<file path="config.mk">
export PLATFORM = ihp-sg13g2
export DESIGN_NAME = serial_adder_ctrl
export DESIGN_NICKNAME = d
export VERILOG_FILES = /design/src/rtl/serial_adder_ctrl.sv
export SDC_FILE = /design/constraint.sdc
export NUM_CORES = 1
export LEC_CHECK = 0
export BUFFER_PORTS_ARGS = -buffer_cell sg13g2_buf_2
export CAP_MARGIN = 20
export CORE_MARGIN = 20
export CORE_UTILIZATION = 45
export CTS_BUF_LIST = sg13g2_buf_8
export DETAILED_ROUTE_END_ITERATION = 7
export PLACE_DENSITY = 0.76
export SLEW_MARGIN = 30
export SYNTH_ARGS = -nofsm -noshare
export SYNTH_HDL_FRONTEND = slang
export SYNTH_SLANG_ARGS = --single-unit
</file>
<file path="constraint.sdc">
create_clock -name clock -period 1.4 [get_ports clock]
set_clock_uncertainty 0.1 [all_clocks]
set_input_delay 0 -clock clock [delete_from_list [all_inputs] [get_ports clock]]
set_output_delay 0 -clock clock [all_outputs]
set_load 0.1 [all_outputs]
</file>
<file path="src/rtl/serial_adder_ctrl.sv">
// serial_adder_ctrl: bit-serial add sequencer; one full-adder bit per clock, LSB first.
// Optional macro OVERFLOW_DETECT_EN adds ovf_out (signed overflow of the completed add).
module serial_adder_ctrl #(
    parameter int unsigned WIDTH = 8
) (
    input  logic             clock,
    input  logic             resetn,
    input  logic             start_in,
    input  logic [WIDTH-1:0] a_in,
    input  logic [WIDTH-1:0] b_in,
    input  logic             c_in,
    output logic             busy_out,
    output logic             done_out,
    output logic [WIDTH-1:0] sum_out,
`ifdef OVERFLOW_DETECT_EN
    output logic             carry_out,
    output logic             ovf_out
`else
    output logic             carry_out
`endif
);
    localparam int unsigned CntW = $clog2(WIDTH) + 1;

    typedef enum logic [1:0] {StIdle, StAdd, StDone} state_e;

    state_e           state_q, state_d;
    logic [WIDTH-1:0] a_sh_q, a_sh_d;
    logic [WIDTH-1:0] b_sh_q, b_sh_d;
    logic [WIDTH-1:0] psum_q, psum_d;
    logic [WIDTH-1:0] sum_q, sum_d;
    logic             cff_q, cff_d;
    logic             carry_q, carry_d;
    logic [CntW-1:0]  cnt_q, cnt_d;
    logic             fa_s, fa_co;
    logic [WIDTH-1:0] psum_shift;
    logic             last_bit;

    // The single time-shared full adder.
    assign fa_s     = a_sh_q[0] ^ b_sh_q[0] ^ cff_q;
    assign fa_co    = (a_sh_q[0] & b_sh_q[0]) | (cff_q & (a_sh_q[0] ^ b_sh_q[0]));
    assign last_bit = (cnt_q == CntW'(WIDTH - 1));

    generate
        if (WIDTH == 1) begin : g_w1
            assign psum_shift = fa_s;
        end else begin : g_wn
            assign psum_shift = {fa_s, psum_q[WIDTH-1:1]};
        end
    endgenerate

    always_comb begin
        state_d = state_q;
        a_sh_d  = a_sh_q;
        b_sh_d  = b_sh_q;
        psum_d  = psum_q;
        sum_d   = sum_q;
        cff_d   = cff_q;
        carry_d = carry_q;
        cnt_d   = cnt_q;
        unique case (state_q)
            StAdd: begin
                a_sh_d = a_sh_q >> 1;
                b_sh_d = b_sh_q >> 1;
                psum_d = psum_shift;
                cff_d  = fa_co;
                cnt_d  = cnt_q + CntW'(1);
                if (last_bit) begin
                    sum_d   = psum_shift;
                    carry_d = fa_co;
                    state_d = StDone;
                end
            end
            StDone:  state_d = StIdle;
            default: ;
        endcase
        // Accept from IDLE, or straight out of DONE for back-to-back adds.
        if (start_in && (state_q != StAdd)) begin
            a_sh_d  = a_in;
            b_sh_d  = b_in;
            cff_d   = c_in;
            cnt_d   = '0;
            state_d = StAdd;
        end
    end

    always_ff @(posedge clock or negedge resetn) begin
        if (!resetn) begin
            state_q <= StIdle;
            a_sh_q  <= '0;
            b_sh_q  <= '0;
            psum_q  <= '0;
            sum_q   <= '0;
            cff_q   <= 1'b0;
            carry_q <= 1'b0;
            cnt_q   <= '0;
        end else begin
            state_q <= state_d;
            a_sh_q  <= a_sh_d;
            b_sh_q  <= b_sh_d;
            psum_q  <= psum_d;
            sum_q   <= sum_d;
            cff_q   <= cff_d;
            carry_q <= carry_d;
            cnt_q   <= cnt_d;
        end
    end

    assign busy_out  = (state_q == StAdd);
    assign done_out  = (state_q == StDone);
    assign sum_out   = sum_q;
    assign carry_out = carry_q;

`ifdef OVERFLOW_DETECT_EN
    logic ovf_q;

    // On the final bit, cff_q is the carry into the MSB.
    always_ff @(posedge clock or negedge resetn) begin
        if (!resetn) begin
            ovf_q <= 1'b0;
        end else if ((state_q == StAdd) && last_bit) begin
            ovf_q <= cff_q ^ fa_co;
        end
    end

    assign ovf_out = ovf_q;
`endif

endmodule

</file>
Word level (Yosys, flattened, before mapping)
Cells that the tools add are included.

Flip-flop bits (word level): 40. Logic and storage cells: 35.

Add/sub/neg operators: 1. Equality and inequality tests: 5. Multiplexer cells: 11. Bitwise operators: 5. Reductions and logical operators: 5.

Operators by type and width (count): 8-bit two-way mux (4); 4-bit two-way mux (2); 4-bit by 1-bit adder with 4-bit output (second input constant) (1); 4-bit by 3-bit == test with 1-bit output (second input constant) (1); 2-bit two-way mux (2); 2-bit case mux with 2 select lines (1); 2-bit AND reduction (2); 3-bit by 1-bit inequality test with 1-bit output (second input constant) (1); 3-bit nonzero test (1); 1-bit bitwise AND (2); 2-bit by 1-bit == test with 1-bit output (second input constant) (1); 2-bit == test (second input constant) (1); 1-bit two-way mux (2); 2-bit by 1-bit inequality test with 1-bit output (second input constant) (1); 2-bit nonzero test (1); 1-bit XOR (2); 1-bit logical AND (1); 1-bit bitwise OR (1).

Depth between registers and ports, before layout
Gate-level depths: netlist (run 1).

Word-level depth: 5. Depth in mapped cells: 6. Mapped depth without buffers: 4.

Worst setup path after synthesis (run 1)
Ideal clock, no wire load.

Path kind: reg-to-reg. Start: reg state_q[0]. End: reg a_sh_q[0]. Library setup time: 0.143 ns. Arrival: 0.950 ns. Path slack: 0.208 ns. Cell stages (with the launch flop): 6. Clock period less this slack: 1.192 ns. Cell sequence: dfrbpq_1 -> nand2b_1 -> buf_4 -> inv_2 -> buf_1 -> o21ai_1.

RTL lines: start: declaration (RTL line 26) `state_e state_q, state_d;`; start signal: assignment (RTL line 88) `state_q <= StIdle;`; start signal: assignment (RTL line 97) `state_q <= state_d;`; 2-bit by 1-bit == test with 1-bit output; net busy_out (RTL line 12) `output logic busy_out,`; 2-bit nonzero test (no line); end signal: assignment (RTL line 98) `a_sh_q <= a_sh_d;`; end: declaration (RTL line 27) `logic [WIDTH-1:0] a_sh_q, a_sh_d;`.

The timed path passes the listed nets, and every way through them passes these cells. A chain may end at the register's enable or synchronous reset.

Worst setup path after layout (run 1)
Start: reg cnt_q[0]. End: reg sum_q[2], in the netlist sum_out[2].

Cells in the longest elaborated chain, start to end: 2.

Ends and longest elaborated chain: start: declaration (RTL line 33) `logic [CntW-1:0] cnt_q, cnt_d;`; start signal: assignment (RTL line 104) `cnt_q <= cnt_d;`; 4-bit by 3-bit == test with 1-bit output (RTL line 41) `assign last_bit = (cnt_q == CntW'(WIDTH - 1));`; 2-bit AND reduction (no line); end signal: assignment (RTL line 101) `sum_q <= sum_d;`; end: declaration (RTL line 30) `logic [WIDTH-1:0] sum_q, sum_d;`.

Every way passes these cells.

==> results.py, run 1 <==
metrics = {
    "clock_tree": {
        "tritoncts_sinks": 39,
        "tritoncts": "done",
        "cts-buffers-inserted": 9,
        "clock_latency_ps": 170,
        "ctsResizeCount": 0,
        "cts_root_buf": "buf_8",
        "clock_edge_transition_at_the_registers_on_the_reported_setup_and_hold_paths_ps": 30,
        "htree_levels": 3,
        "cts-root-to-sink-buffers": 2,
    },
    "sta": {
        "accumulated_negative_setup_slack_ps": 0,
        "post-route-min-period_ps": 1192,
        "maxSlewHeadroom_pct": 90.63,
        "timing.hold.ws_ps": 10.33,
        "final-max-slew-violation-count": 0,
        "fanout_violations": 0,
        "finalCritPeriodShare_pct": 85.12,
        "grt_setup_unrepaired": "false",
        "tightestPinTransition_ps": 234.8,
        "final_hold_vios": 0,
        "finalSetupViolations": 0,
        "timing.fmax_mhz": 839.2,
    },
    "grt": {
        "grt_start_max_net_pins": 9,
        "grt_overflow_total": 0,
        "vias_in_the_first_global_route": 1351,
        "initial_antenna_violation_count": 0,
        "globalRoutemetal2Util_pct": 12.25,
        "grt_util_metal3_pct": 7.197,
        "globalRouteTotalUtil_pct": 4.700,
        "wire_length_of_the_first_global_routing_pass_mm": 8.287,
        "grt.metal4_usage_pct": 0,
        "top_usage_layer": "Metal2",
    },
    "final_layout": {
        "area_delta_synth_final_pct": 27.30,
        "layout.cell_area.non_filler_um2": 4019,
        "antenna_cells": 0,
        "post_route_cells_drive_above_1_share_pct": 19.11,
        "nFillCells": 326,
        "final_cells": 225,
        "multi_input_comb_area_um2": 1130,
        "final_net_count": 246,
        "register_area_um2": 1911,
    },
    "status": {
        "status": "complete, no violations",
    },
    "yosys": {
        "yosysUniqueCellTypes": 19,
        "ys_seq_elements": 39,
        "synthTopCellsByArea": "dfrbpq_1 (61%), mux2_1 (11%), o21ai_1 (5.2%), a21oi_1 (4.9%), nor2b_1 (4.3%)",
        "main_flop_type_after_synthesis": "dfrbpq_1",
        "synth_commonest_cells": "dfrbpq_1 (39), mux2_1 (19), nand2_1 (18), o21ai_1 (18), a21oi_1 (17)",
        "syn_std_cell_area_um2": 3157,
        "syn-instance-count": 157,
        "synth_top_cell_area_share_pct": 60.52,
        "postSynthAreaPerCell_um2": 20.11,
        "post-synth-top-count-cell": "dfrbpq_1",
        "synth.yosys.seq_area_share_pct": 60.52,
        "postSynthNetCount": 177,
        "post-synth-top-area-cell": "dfrbpq_1",
        "ys.warnings.count": 1,
    },
    "die": {
        "ioPinCount": 31,
        "fp.dieH_um": 123.8,
        "die_w_um": 123.8,
        "start_util_pct": 47.62,
        "dieArea_um2": 15320,
        "core_area_um2": 6630,
        "n_tap_cell": 0,
        "row_count": 21,
    },
    "detailed_routing": {
        "detailroute.wirelength.metal3_mm": 2.227,
        "metal4WireLength_um": 52,
        "drt-vias-per-instance": 5.662,
        "route.final.wire_length_mm": 5.142,
        "antenna_violating_nets_post_route": 0,
        "first_pass_iters": 4,
        "detail_route.wirelength.metal2_mm": 2.862,
        "wl_per_cell_um": 22.85,
        "detail_route.drc_violations": 0,
        "vias": 1274,
        "drt_first_iter_violations": 48,
    },
    "setup_path": {
        "ff2ff_path_depth": 4,
        "startpoint": "cnt_q[0]$_DFFE_PN0P_",
        "worstPathMaxFanout": 7,
        "crit_required_ps": 1350,
        "slowest_cell_on_the_critical_path": "dfrbpq_1",
        "timing.reg2reg.setup_slack_ps": 210,
        "crit_path_largest_cell_delay_ps": 230,
        "regToRegStartpoint": "cnt_q[0]$_DFFE_PN0P_",
        "startpoint_type": "flip-flop",
        "cp-endpoint": "sum_out[2]$_DFFE_PN0P_",
        "critical_path.cell_chain": "nand3_1 > nor3_2 > buf_2 > mux2_1",
        "worst-endpoint-arrival_ps": 1140,
        "timing.critical_path.to_type": "flip-flop",
        "critical_path.reg2reg.endpoint": "sum_out[2]$_DFFE_PN0P_",
        "crit_type": "reg2reg",
    },
    "power_and_ir_drop": {
        "max-vdd-ir-drop_mv": 10.59,
        "static-leakage-power_uw": 0.1945,
        "totalPowerFinal_uw": 4735,
        "power-per-cell-area_nw_per_um2": 1178,
    },
    "place": {
        "place.detailed.hpwl_mm": 3.871,
        "buffer_ports.inserted": 30,
        "placed_instance_count": 198,
        "gp_congestion": 0.5197,
        "placed_cell_area_um2": 3524,
    },
    "flow_run": {
        "drv_cap": 0,
    },
    "min_path": {
        "hold_path_depth": 3,
        "hold_class": "in2reg",
    },
}
[worst min path at each step]
stage / end / slack, ps / start
floorplan: a_sh_q[0]$_DFFE_PN0P_ / -3 / resetn
global route: cff_q$_DFFE_PN0P_ / 10 / c_in
global placement: b_sh_q[7]$_DFFE_PN0P_ / 70 / b_in[7]
finish: a_sh_q[0]$_DFFE_PN0P_ / 10 / start_in
CTS: a_sh_q[0]$_DFFE_PN0P_ / 4 / start_in
detailed placement: a_sh_q[7]$_DFFE_PN0P_ / 80 / a_in[7]
[registers in the layout, summed over array words and instances (netlist names)]
name       cells
a_sh_q         8
b_sh_q         8
carry_out      1
cff_q          1
cnt_q          4
psum_q         7
state_q        2
sum_out        8
[per-layer routing]
metal	vias up	part of all wire (%)
Metal5	-	0
Metal4	0	1.0
Metal3	17	43
Metal2	553	56
Metal1	704	-
[layout make-up]
class | instances | share of cell area (%)
Clock inverter | 1 | 0.1354
Inverter | 3 | 0.4515
Multi-Input combinational cell | 105 | 28.13
Sequential cell | 39 | 47.54
Clock buffer | 9 | 5.282
Timing Repair Buffer | 68 | 18.47
[cells by family after synthesis]
group	count (synthesis)	share of synthesized area [%]
simple gates	48	13.45
flops	39	60.52
compound gates	35	10.06
mux	19	10.92
buf+inv	13	3.678
xor+xnor	3	1.379
[cells in the final DEF (no fill, tap or decap)]
master and instances:
buf_16 1, inv_2 1, nand3b_1 5, buf_1 19
dlygate4sd3_1 17, xnor2_1 2, nor2b_1 15, nor3_2 1
nand2_1 18, a21oi_1 17, xor2_1 1, mux2_1 19
nor2_1 2, nand3_1 3, buf_8 9, o21ai_1 18
buf_2 31, inv_1 3, nand2b_1 4, dfrbpq_1 39
[per-stage QoR]
step	setup slack, ps	utilization, %
floorplan	207.5	-
global placement	288.8	53.15
detailed placement	197.3	53.15
CTS	185.3	60.62
global route	113.1	60.62
finish	208.3	60.62
[worst max-delay path, delay by kind of cell (launching register included)]
kind                   cells  cell delay (ps)
and+or+nand+nor            2              360
muxes                      1              180
DFF                        1              230
buffers and inverters      1              200
[repair_timing]
action                                  in CTS  in global routing
setup buffers                                0                  0
endpoints found under the hold margin       18                  0
endpoints found under the setup margin       0                  0
hold buffers                                17                  0
[power by group]
part | internal [µW] | switching (µW) | total (µW)
combinational | 647 | 944 | 1590
clock | 473 | 277 | 750
sequential | 2200 | 190 | 2390
Power figures use the tool's default switching activity.
==> run 2: changes to the inputs <==
- ABC_AREA: unset -> 1
- CORE_UTILIZATION: 45 -> 27
- PLACE_DENSITY: 0.76 -> 0.53
==> results.py, run 2 <==
metrics = {
    "status": {
        "status": "complete, no violations",
    },
    "sta": {
        "final-max-slew-violation-count": 0,
        "final.setup.worst_slack_ps": 273.3,
        "tightestPinTransition_ps": 218.9,
        "timing.hold.ws_ps": 183.6,
        "maxSlewHeadroom_pct": 91.27,
        "accumulated_negative_setup_slack_ps": 0,
        "timing.fmax_mhz": 887.6,
        "fanout_violations": 0,
        "final_hold_vios": 0,
        "grt_setup_unrepaired": "false",
        "finalCritPeriodShare_pct": 80.48,
        "post-route-min-period_ps": 1127,
        "finalSetupViolations": 0,
    },
    "detailed_routing": {
        "drt-vias-per-instance": 5.111,
        "first_pass_iters": 4,
        "route.final.wire_length_mm": 5.328,
        "antenna_violating_nets_post_route": 0,
        "drt_first_iter_violations": 39,
        "metal4WireLength_um": 110,
        "detail_route.drc_violations": 0,
        "wl_per_cell_um": 20.34,
        "detail_route.wirelength.metal2_mm": 2.810,
        "detailroute.wirelength.metal3_mm": 2.408,
        "vias": 1339,
    },
    "final_layout": {
        "post_route_cells_drive_above_1_share_pct": 18.32,
        "top_library_cells_by_usage_in_the_layout_fill_and_taps_aside": "nand2_1 (87), dfrbpq_1 (39), buf_2 (30)",
        "area_delta_synth_final_pct": 26.48,
        "nFillCells": 729,
        "antenna_cells": 0,
        "final_net_count": 283,
        "final_cells": 262,
        "final_util_pct": 36.33,
        "most_common_cell_after_layout_fill_and_taps_aside": "nand2_1",
    },
    "setup_path": {
        "worstPathMaxFanout": 8,
        "startpoint": "state_q[0]$_DFFE_PN0P_",
        "timing.critical_path.to_type": "output pin",
        "crit_path_largest_cell_delay_ps": 270,
        "regToRegStartpoint": "state_q[0]$_DFFE_PN0P_",
        "startpoint_type": "flip-flop",
        "critical_path.cell_chain": "nand2_2 > inv_8 > buf_1 > buf_2",
        "worst-endpoint-arrival_ps": 1030,
        "crit_type": "reg2out",
        "crit_required_ps": 1300,
        "slowest_cell_on_the_critical_path": "buf_2",
    },
    "place": {
        "placed_instance_count": 233,
        "buffer_ports.inserted": 30,
        "place_ws_ps": 254.6,
        "place.detailed.hpwl_mm": 4.039,
        "gp_congestion": 0.4933,
    },
    "clock_tree": {
        "htree_levels": 3,
        "tritoncts_sinks": 39,
        "cts-root-to-sink-buffers": 2,
        "clock_latency_ps": 170,
        "cts-buffers-inserted": 9,
        "cts_root_buf": "buf_8",
        "tritoncts": "done",
        "post_cts.repair.setup_buffers": 0,
        "clock_edge_transition_at_the_registers_on_the_reported_setup_and_hold_paths_ps": 30,
        "ctsResizeCount": 0,
    },
    "die": {
        "row_count": 27,
        "start_util_pct": 28.72,
        "fp.dieH_um": 148.3,
        "n_tap_cell": 0,
        "die_w_um": 148.3,
        "ioPinCount": 31,
        "core_area_um2": 11020,
        "dieArea_um2": 21990,
    },
    "yosys": {
        "synth_commonest_cells": "nand2_1 (87), dfrbpq_1 (39), nand3_1 (17)",
        "ys_seq_elements": 39,
        "yosysUniqueCellTypes": 22,
        "postSynthAreaPerCell_um2": 16.40,
        "synth_top_cell_area_share_pct": 60.34,
        "post-synth-top-area-cell": "dfrbpq_1",
        "postSynthNetCount": 213,
        "syn_std_cell_area_um2": 3166,
        "main_flop_type_after_synthesis": "dfrbpq_1",
        "synthTopCellsByArea": "dfrbpq_1 (60%), nand2_1 (20%), nand3_1 (4.9%), o21ai_1 (2.6%), inv_1 (1.7%)",
        "syn-instance-count": 193,
        "ys.warnings.count": 1,
        "post-synth-top-count-cell": "nand2_1",
        "synth.yosys.seq_area_share_pct": 60.34,
    },
    "grt": {
        "grt_start_max_net_pins": 9,
        "grt_overflow_total": 0,
        "globalRouteTotalUtil_pct": 3.647,
        "vias_in_the_first_global_route": 1458,
        "initial_antenna_violation_count": 0,
        "wire_length_of_the_first_global_routing_pass_mm": 8.755,
    },
    "power_and_ir_drop": {
        "power-per-cell-area_nw_per_um2": 1128,
        "static-leakage-power_uw": 0.4589,
        "max-vdd-ir-drop_mv": 10.87,
    },
    "min_path": {
        "min-delay-start": "sum_out[1]$_DFFE_PN0P_",
        "hold_class": "reg2reg",
    },
    "flow_run": {
        "drv_cap": 0,
    },
}
-- run 2: logic make-up (layout without fill, tap and decap cells) --
| family | after synthesis | after routing | share of synthesized area, % |
|---|---|---|---|
| AOI/OAI and AO/OA | 15 | 15 | 4.469 |
| DFF | 39 | 39 | 60.34 |
| buffers and inverters | 19 | 88 | 5.559 |
| xor gates and xnor gates | 1 | 1 | 0.4585 |
| and+or+nand+nor | 119 | 119 | 29.17 |
-- run 2: final timing paths --
check,end,slack [ps],cells after the start
max,busy_out,270,4
min,sum_out[1]$_DFFE_PN0P_,180,2
max reg2reg,sum_out[6]$_DFFE_PN0P_,280,6
min reg2reg,sum_out[1]$_DFFE_PN0P_,180,2
max in group asynchronous,a_sh_q[6]$_DFFE_PN0P_,470,4
min in group asynchronous,sum_out[3]$_DFFE_PN0P_,350,2
-- run 2: layer usage --
layer   GRT usage, %  vias up  share of wire [%]
Metal1             -      780                  -
Metal2         9.043      550                 53
Metal3         5.915        9                 45
Metal4             0        0                2.1
Metal5             0        -                  0
-- run 2: per-stage QoR --
step	power (µW)	instance area (µm²)
after floorplan	3482	3166
after detailed placement	3774	3476
final	4517	4004
after CTS	4574	4004
after global placement	3757	3476
after global routing	4782	4004
-- run 2: worst max-delay path, delay by kind of cell, from the launching register on --
kind	cells	cell delay, ps
buffers and inverters	3	490
DFF	1	200
and+or+nand+nor	1	170
-- run 2: area by class of cell --
type	count	area, µm²	area share, %
inverter	13	90.72	2.266
multi-input combinational	135	1080	26.96
sequential	39	1911	47.71
clock buffer	9	212.3	5.301
timing repair buffer	65	705.8	17.63
clock inverter	1	5.443	0.1359
-- run 2: power by group --
| part | internal [µW] | switching, µW | total (µW) |
|---|---|---|---|
| combinational | 424 | 964 | 1390 |
| clock | 473 | 277 | 750 |
| sequential | 2200 | 175 | 2380 |
| total | 3100 | 1420 | 4520 |
-- run 2: timing repair --
| action | 4_1_cts | 5_1_grt |
|---|---|---|
| hold buffers | 19 | 0 |
| setup endpoints to repair | 0 | 0 |
| endpoints found under the hold margin | 24 | 0 |
==> run 3: changes to the inputs <==
- ABC_AREA: 1 -> 0
- clock period: 1.4 -> 1.13 ns (I/O delays scaled with it)
==> results.py, run 3 (synthesized netlist as in run 1, its figures left out) <==
metrics = {
    "grt": {
        "vias_in_the_first_global_route": 1349,
        "grt_start_max_net_pins": 9,
        "globalRouteTotalUtil_pct": 3.338,
        "initial_antenna_violation_count": 0,
        "wire_length_of_the_first_global_routing_pass_mm": 8.035,
        "grt_overflow_total": 0,
    },
    "power_and_ir_drop": {
        "power-per-cell-area_nw_per_um2": 1448,
        "max-vdd-ir-drop_mv": 7.513,
        "seq_power_share_pct": 49.8,
        "comb_power_share_pct": 34.5,
        "power_switching_share_pct": 29.28,
        "cell_internal_pwr_uw": 4195,
        "clkPwrFrac_pct": 15.7,
        "static-leakage-power_uw": 0.4587,
        "power.switching_uw": 1737,
    },
    "detailed_routing": {
        "first_pass_iters": 4,
        "vias": 1230,
        "drt_first_iter_violations": 30,
        "drt-vias-per-instance": 5.395,
        "antenna_violating_nets_post_route": 0,
        "detailroute.wirelength.metal3_mm": 2.442,
        "detail_route.wirelength.metal2_mm": 2.644,
        "detail_route.drc_violations": 0,
        "wl_per_cell_um": 22.53,
        "metal4WireLength_um": 50,
        "route.final.wire_length_mm": 5.137,
    },
    "sta": {
        "timing.fmax_mhz": 974.7,
        "grt_setup_unrepaired": "false",
        "finalSetupViolations": 0,
        "maxSlewHeadroom_pct": 91.24,
        "tightestPinTransition_ps": 219.7,
        "post-route-min-period_ps": 1026,
        "finalCritPeriodShare_pct": 90.79,
        "fanout_violations": 0,
        "final_hold_vios": 0,
        "final-max-slew-violation-count": 0,
        "accumulated_negative_setup_slack_ps": 0,
    },
    "status": {
        "status": "complete, no violations",
    },
    "clock_tree": {
        "clock_latency_ps": 170,
        "cts-root-to-sink-buffers": 2,
        "tritoncts_sinks": 39,
        "cts-buffers-inserted": 9,
        "cts_root_buf": "buf_8",
        "post_cts.repair.setup_buffers": 0,
        "tritoncts": "done",
        "htree_levels": 3,
        "clock_edge_transition_at_the_registers_on_the_reported_setup_and_hold_paths_ps": 30,
    },
    "setup_path": {
        "timing.reg2reg.setup_slack_ps": 100,
        "startpoint_type": "flip-flop",
        "critical-path-top-delay-family": "simple AND/OR/NAND/NOR gates",
        "slowest_cell_on_the_critical_path": "dfrbpq_1",
        "worstPathMaxFanout": 8,
        "worstSetupPathDepth": 4,
        "crit_type": "reg2reg",
        "crit_required_ps": 1080,
        "regToRegStartpoint": "state_q[1]$_DFFE_PN0P_",
        "critical_path.reg2reg.endpoint": "carry_out$_DFFE_PN0P_",
        "crit_path_largest_cell_delay_ps": 190,
        "worst-path-buf-inv": 1,
        "worst-endpoint-arrival_ps": 980,
        "timing.critical_path.to_type": "flip-flop",
        "ff2ff_path_depth": 4,
        "critical_path.cell_chain": "nand2b_2 > nor3_2 > buf_2 > mux2_1",
    },
    "final_layout": {
        "register_area_um2": 1911,
        "final_util_pct": 37.33,
        "multi_input_comb_area_um2": 1136,
        "post_route_cells_drive_above_1_share_pct": 22.37,
        "nFillCells": 688,
        "final_net_count": 249,
        "layout.cell_area.non_filler_um2": 4097,
        "most_common_cell_after_layout_fill_and_taps_aside": "dfrbpq_1",
        "final_cells": 228,
        "area_delta_synth_final_pct": 29.77,
        "top_library_cells_by_usage_in_the_layout_fill_and_taps_aside": "dfrbpq_1 (39), buf_2 (36), mux2_1 (19)",
        "antenna_cells": 0,
    },
    "die": {
        "fp.dieH_um": 148.1,
        "row_count": 27,
        "die_w_um": 148.1,
        "core_area_um2": 10970,
        "start_util_pct": 28.77,
        "ioPinCount": 31,
        "dieArea_um2": 21940,
        "n_tap_cell": 0,
    },
    "min_path": {
        "worst_hold_path.endpoint": "cff_q$_DFFE_PN0P_",
        "hold_path_depth": 3,
        "min-delay-start": "c_in",
        "hold_class": "in2reg",
    },
    "place": {
        "buffer_ports.inserted": 30,
        "place.detailed.hpwl_mm": 3.766,
        "placed_instance_count": 200,
        "gp_congestion": 0.5032,
        "placed_cell_area_um2": 3580,
    },
    "flow_run": {
        "drv_cap": 0,
    },
}
-- run 3: changes by cell type in the layout (fill, tap and decap cells not counted), moves of 9 or more --
cell / delta
nand2_1: -69
mux2_1: +19
nor2b_1: +15
nand3_1: -14
a21oi_1: +13
o21ai_1: +9
-- run 3: power groups by stage --
stage	clock (µW)	sequential (µW)	combinational [µW]
4_1_cts	953	2960	2060
3_5_place_dp	0	2980	2020
5_1_grt	999	3010	2190
6_report	933	2950	2040
3_3_place_gp	0	2970	2000
2_1_floorplan	0	3440	1000
-- run 3: area by class of cell --
cell class              count  share of cell area (%)
flip-flops and latches     39                   46.63
multi-input cells         105                   27.72
repair buffers             71                   19.88
clock buffers               9                   5.182
inverters                   3                  0.4429
clock inverters             1                  0.1329
-- run 3: through the flow --
stage | power, µW | hold WS [ps] | worst slack (ps)
3_5_place_dp | 4992 | 81.98 | 41.26
4_1_cts | 5975 | 30.55 | 32.93
6_report | 5932 | 28.53 | 104.0
3_3_place_gp | 4969 | 76.88 | 83.17
5_1_grt | 6193 | 30.52 | 6.731
2_1_floorplan | 4437 | -2.992 | 135.9
-- run 3: how the worst max path moves through the flow --
| stage | startpoint | endpoint | slack (ps) |
|---|---|---|---|
| floorplan | state_q[0]$_DFFE_PN0P_ | carry_out$_DFFE_PN0P_ | 140 |
| global placement | state_q[0]$_DFFE_PN0P_ | sum_out[7]$_DFFE_PN0P_ | 80 |
| detailed placement | state_q[0]$_DFFE_PN0P_ | sum_out[7]$_DFFE_PN0P_ | 40 |
| CTS | state_q[0]$_DFFE_PN0P_ | busy_out | 30 |
| global route | cnt_q[2]$_DFFE_PN0P_ | sum_out[7]$_DFFE_PN0P_ | 7 |
| finish | state_q[1]$_DFFE_PN0P_ | carry_out$_DFFE_PN0P_ | 100 |
-- run 3: worst reg2reg max path: cells and delay by family (launching register included) --
kind                   cells  stage delay, ps
and+or+nand+nor            2             270
DFF                        1             190
muxes                      1             190
buffers and inverters      1             160
-- run 3: repair_timing --
item / 4_1_cts / 5_1_grt
setup endpoints to repair: 0 / 17
endpoints found under the hold margin: 21 / 0
resized for setup: 0 / 1
hold buffers: 18 / 0
-- run 3: per-layer routing --
metal / up-vias / share of wire, % / global-route usage, %
Metal5: - / 0 / 0
Metal4: 0 / 0.97 / 0
Metal1: 705 / - / -
Metal2: 517 / 51 / 7.664
Metal3: 8 / 48 / 5.882
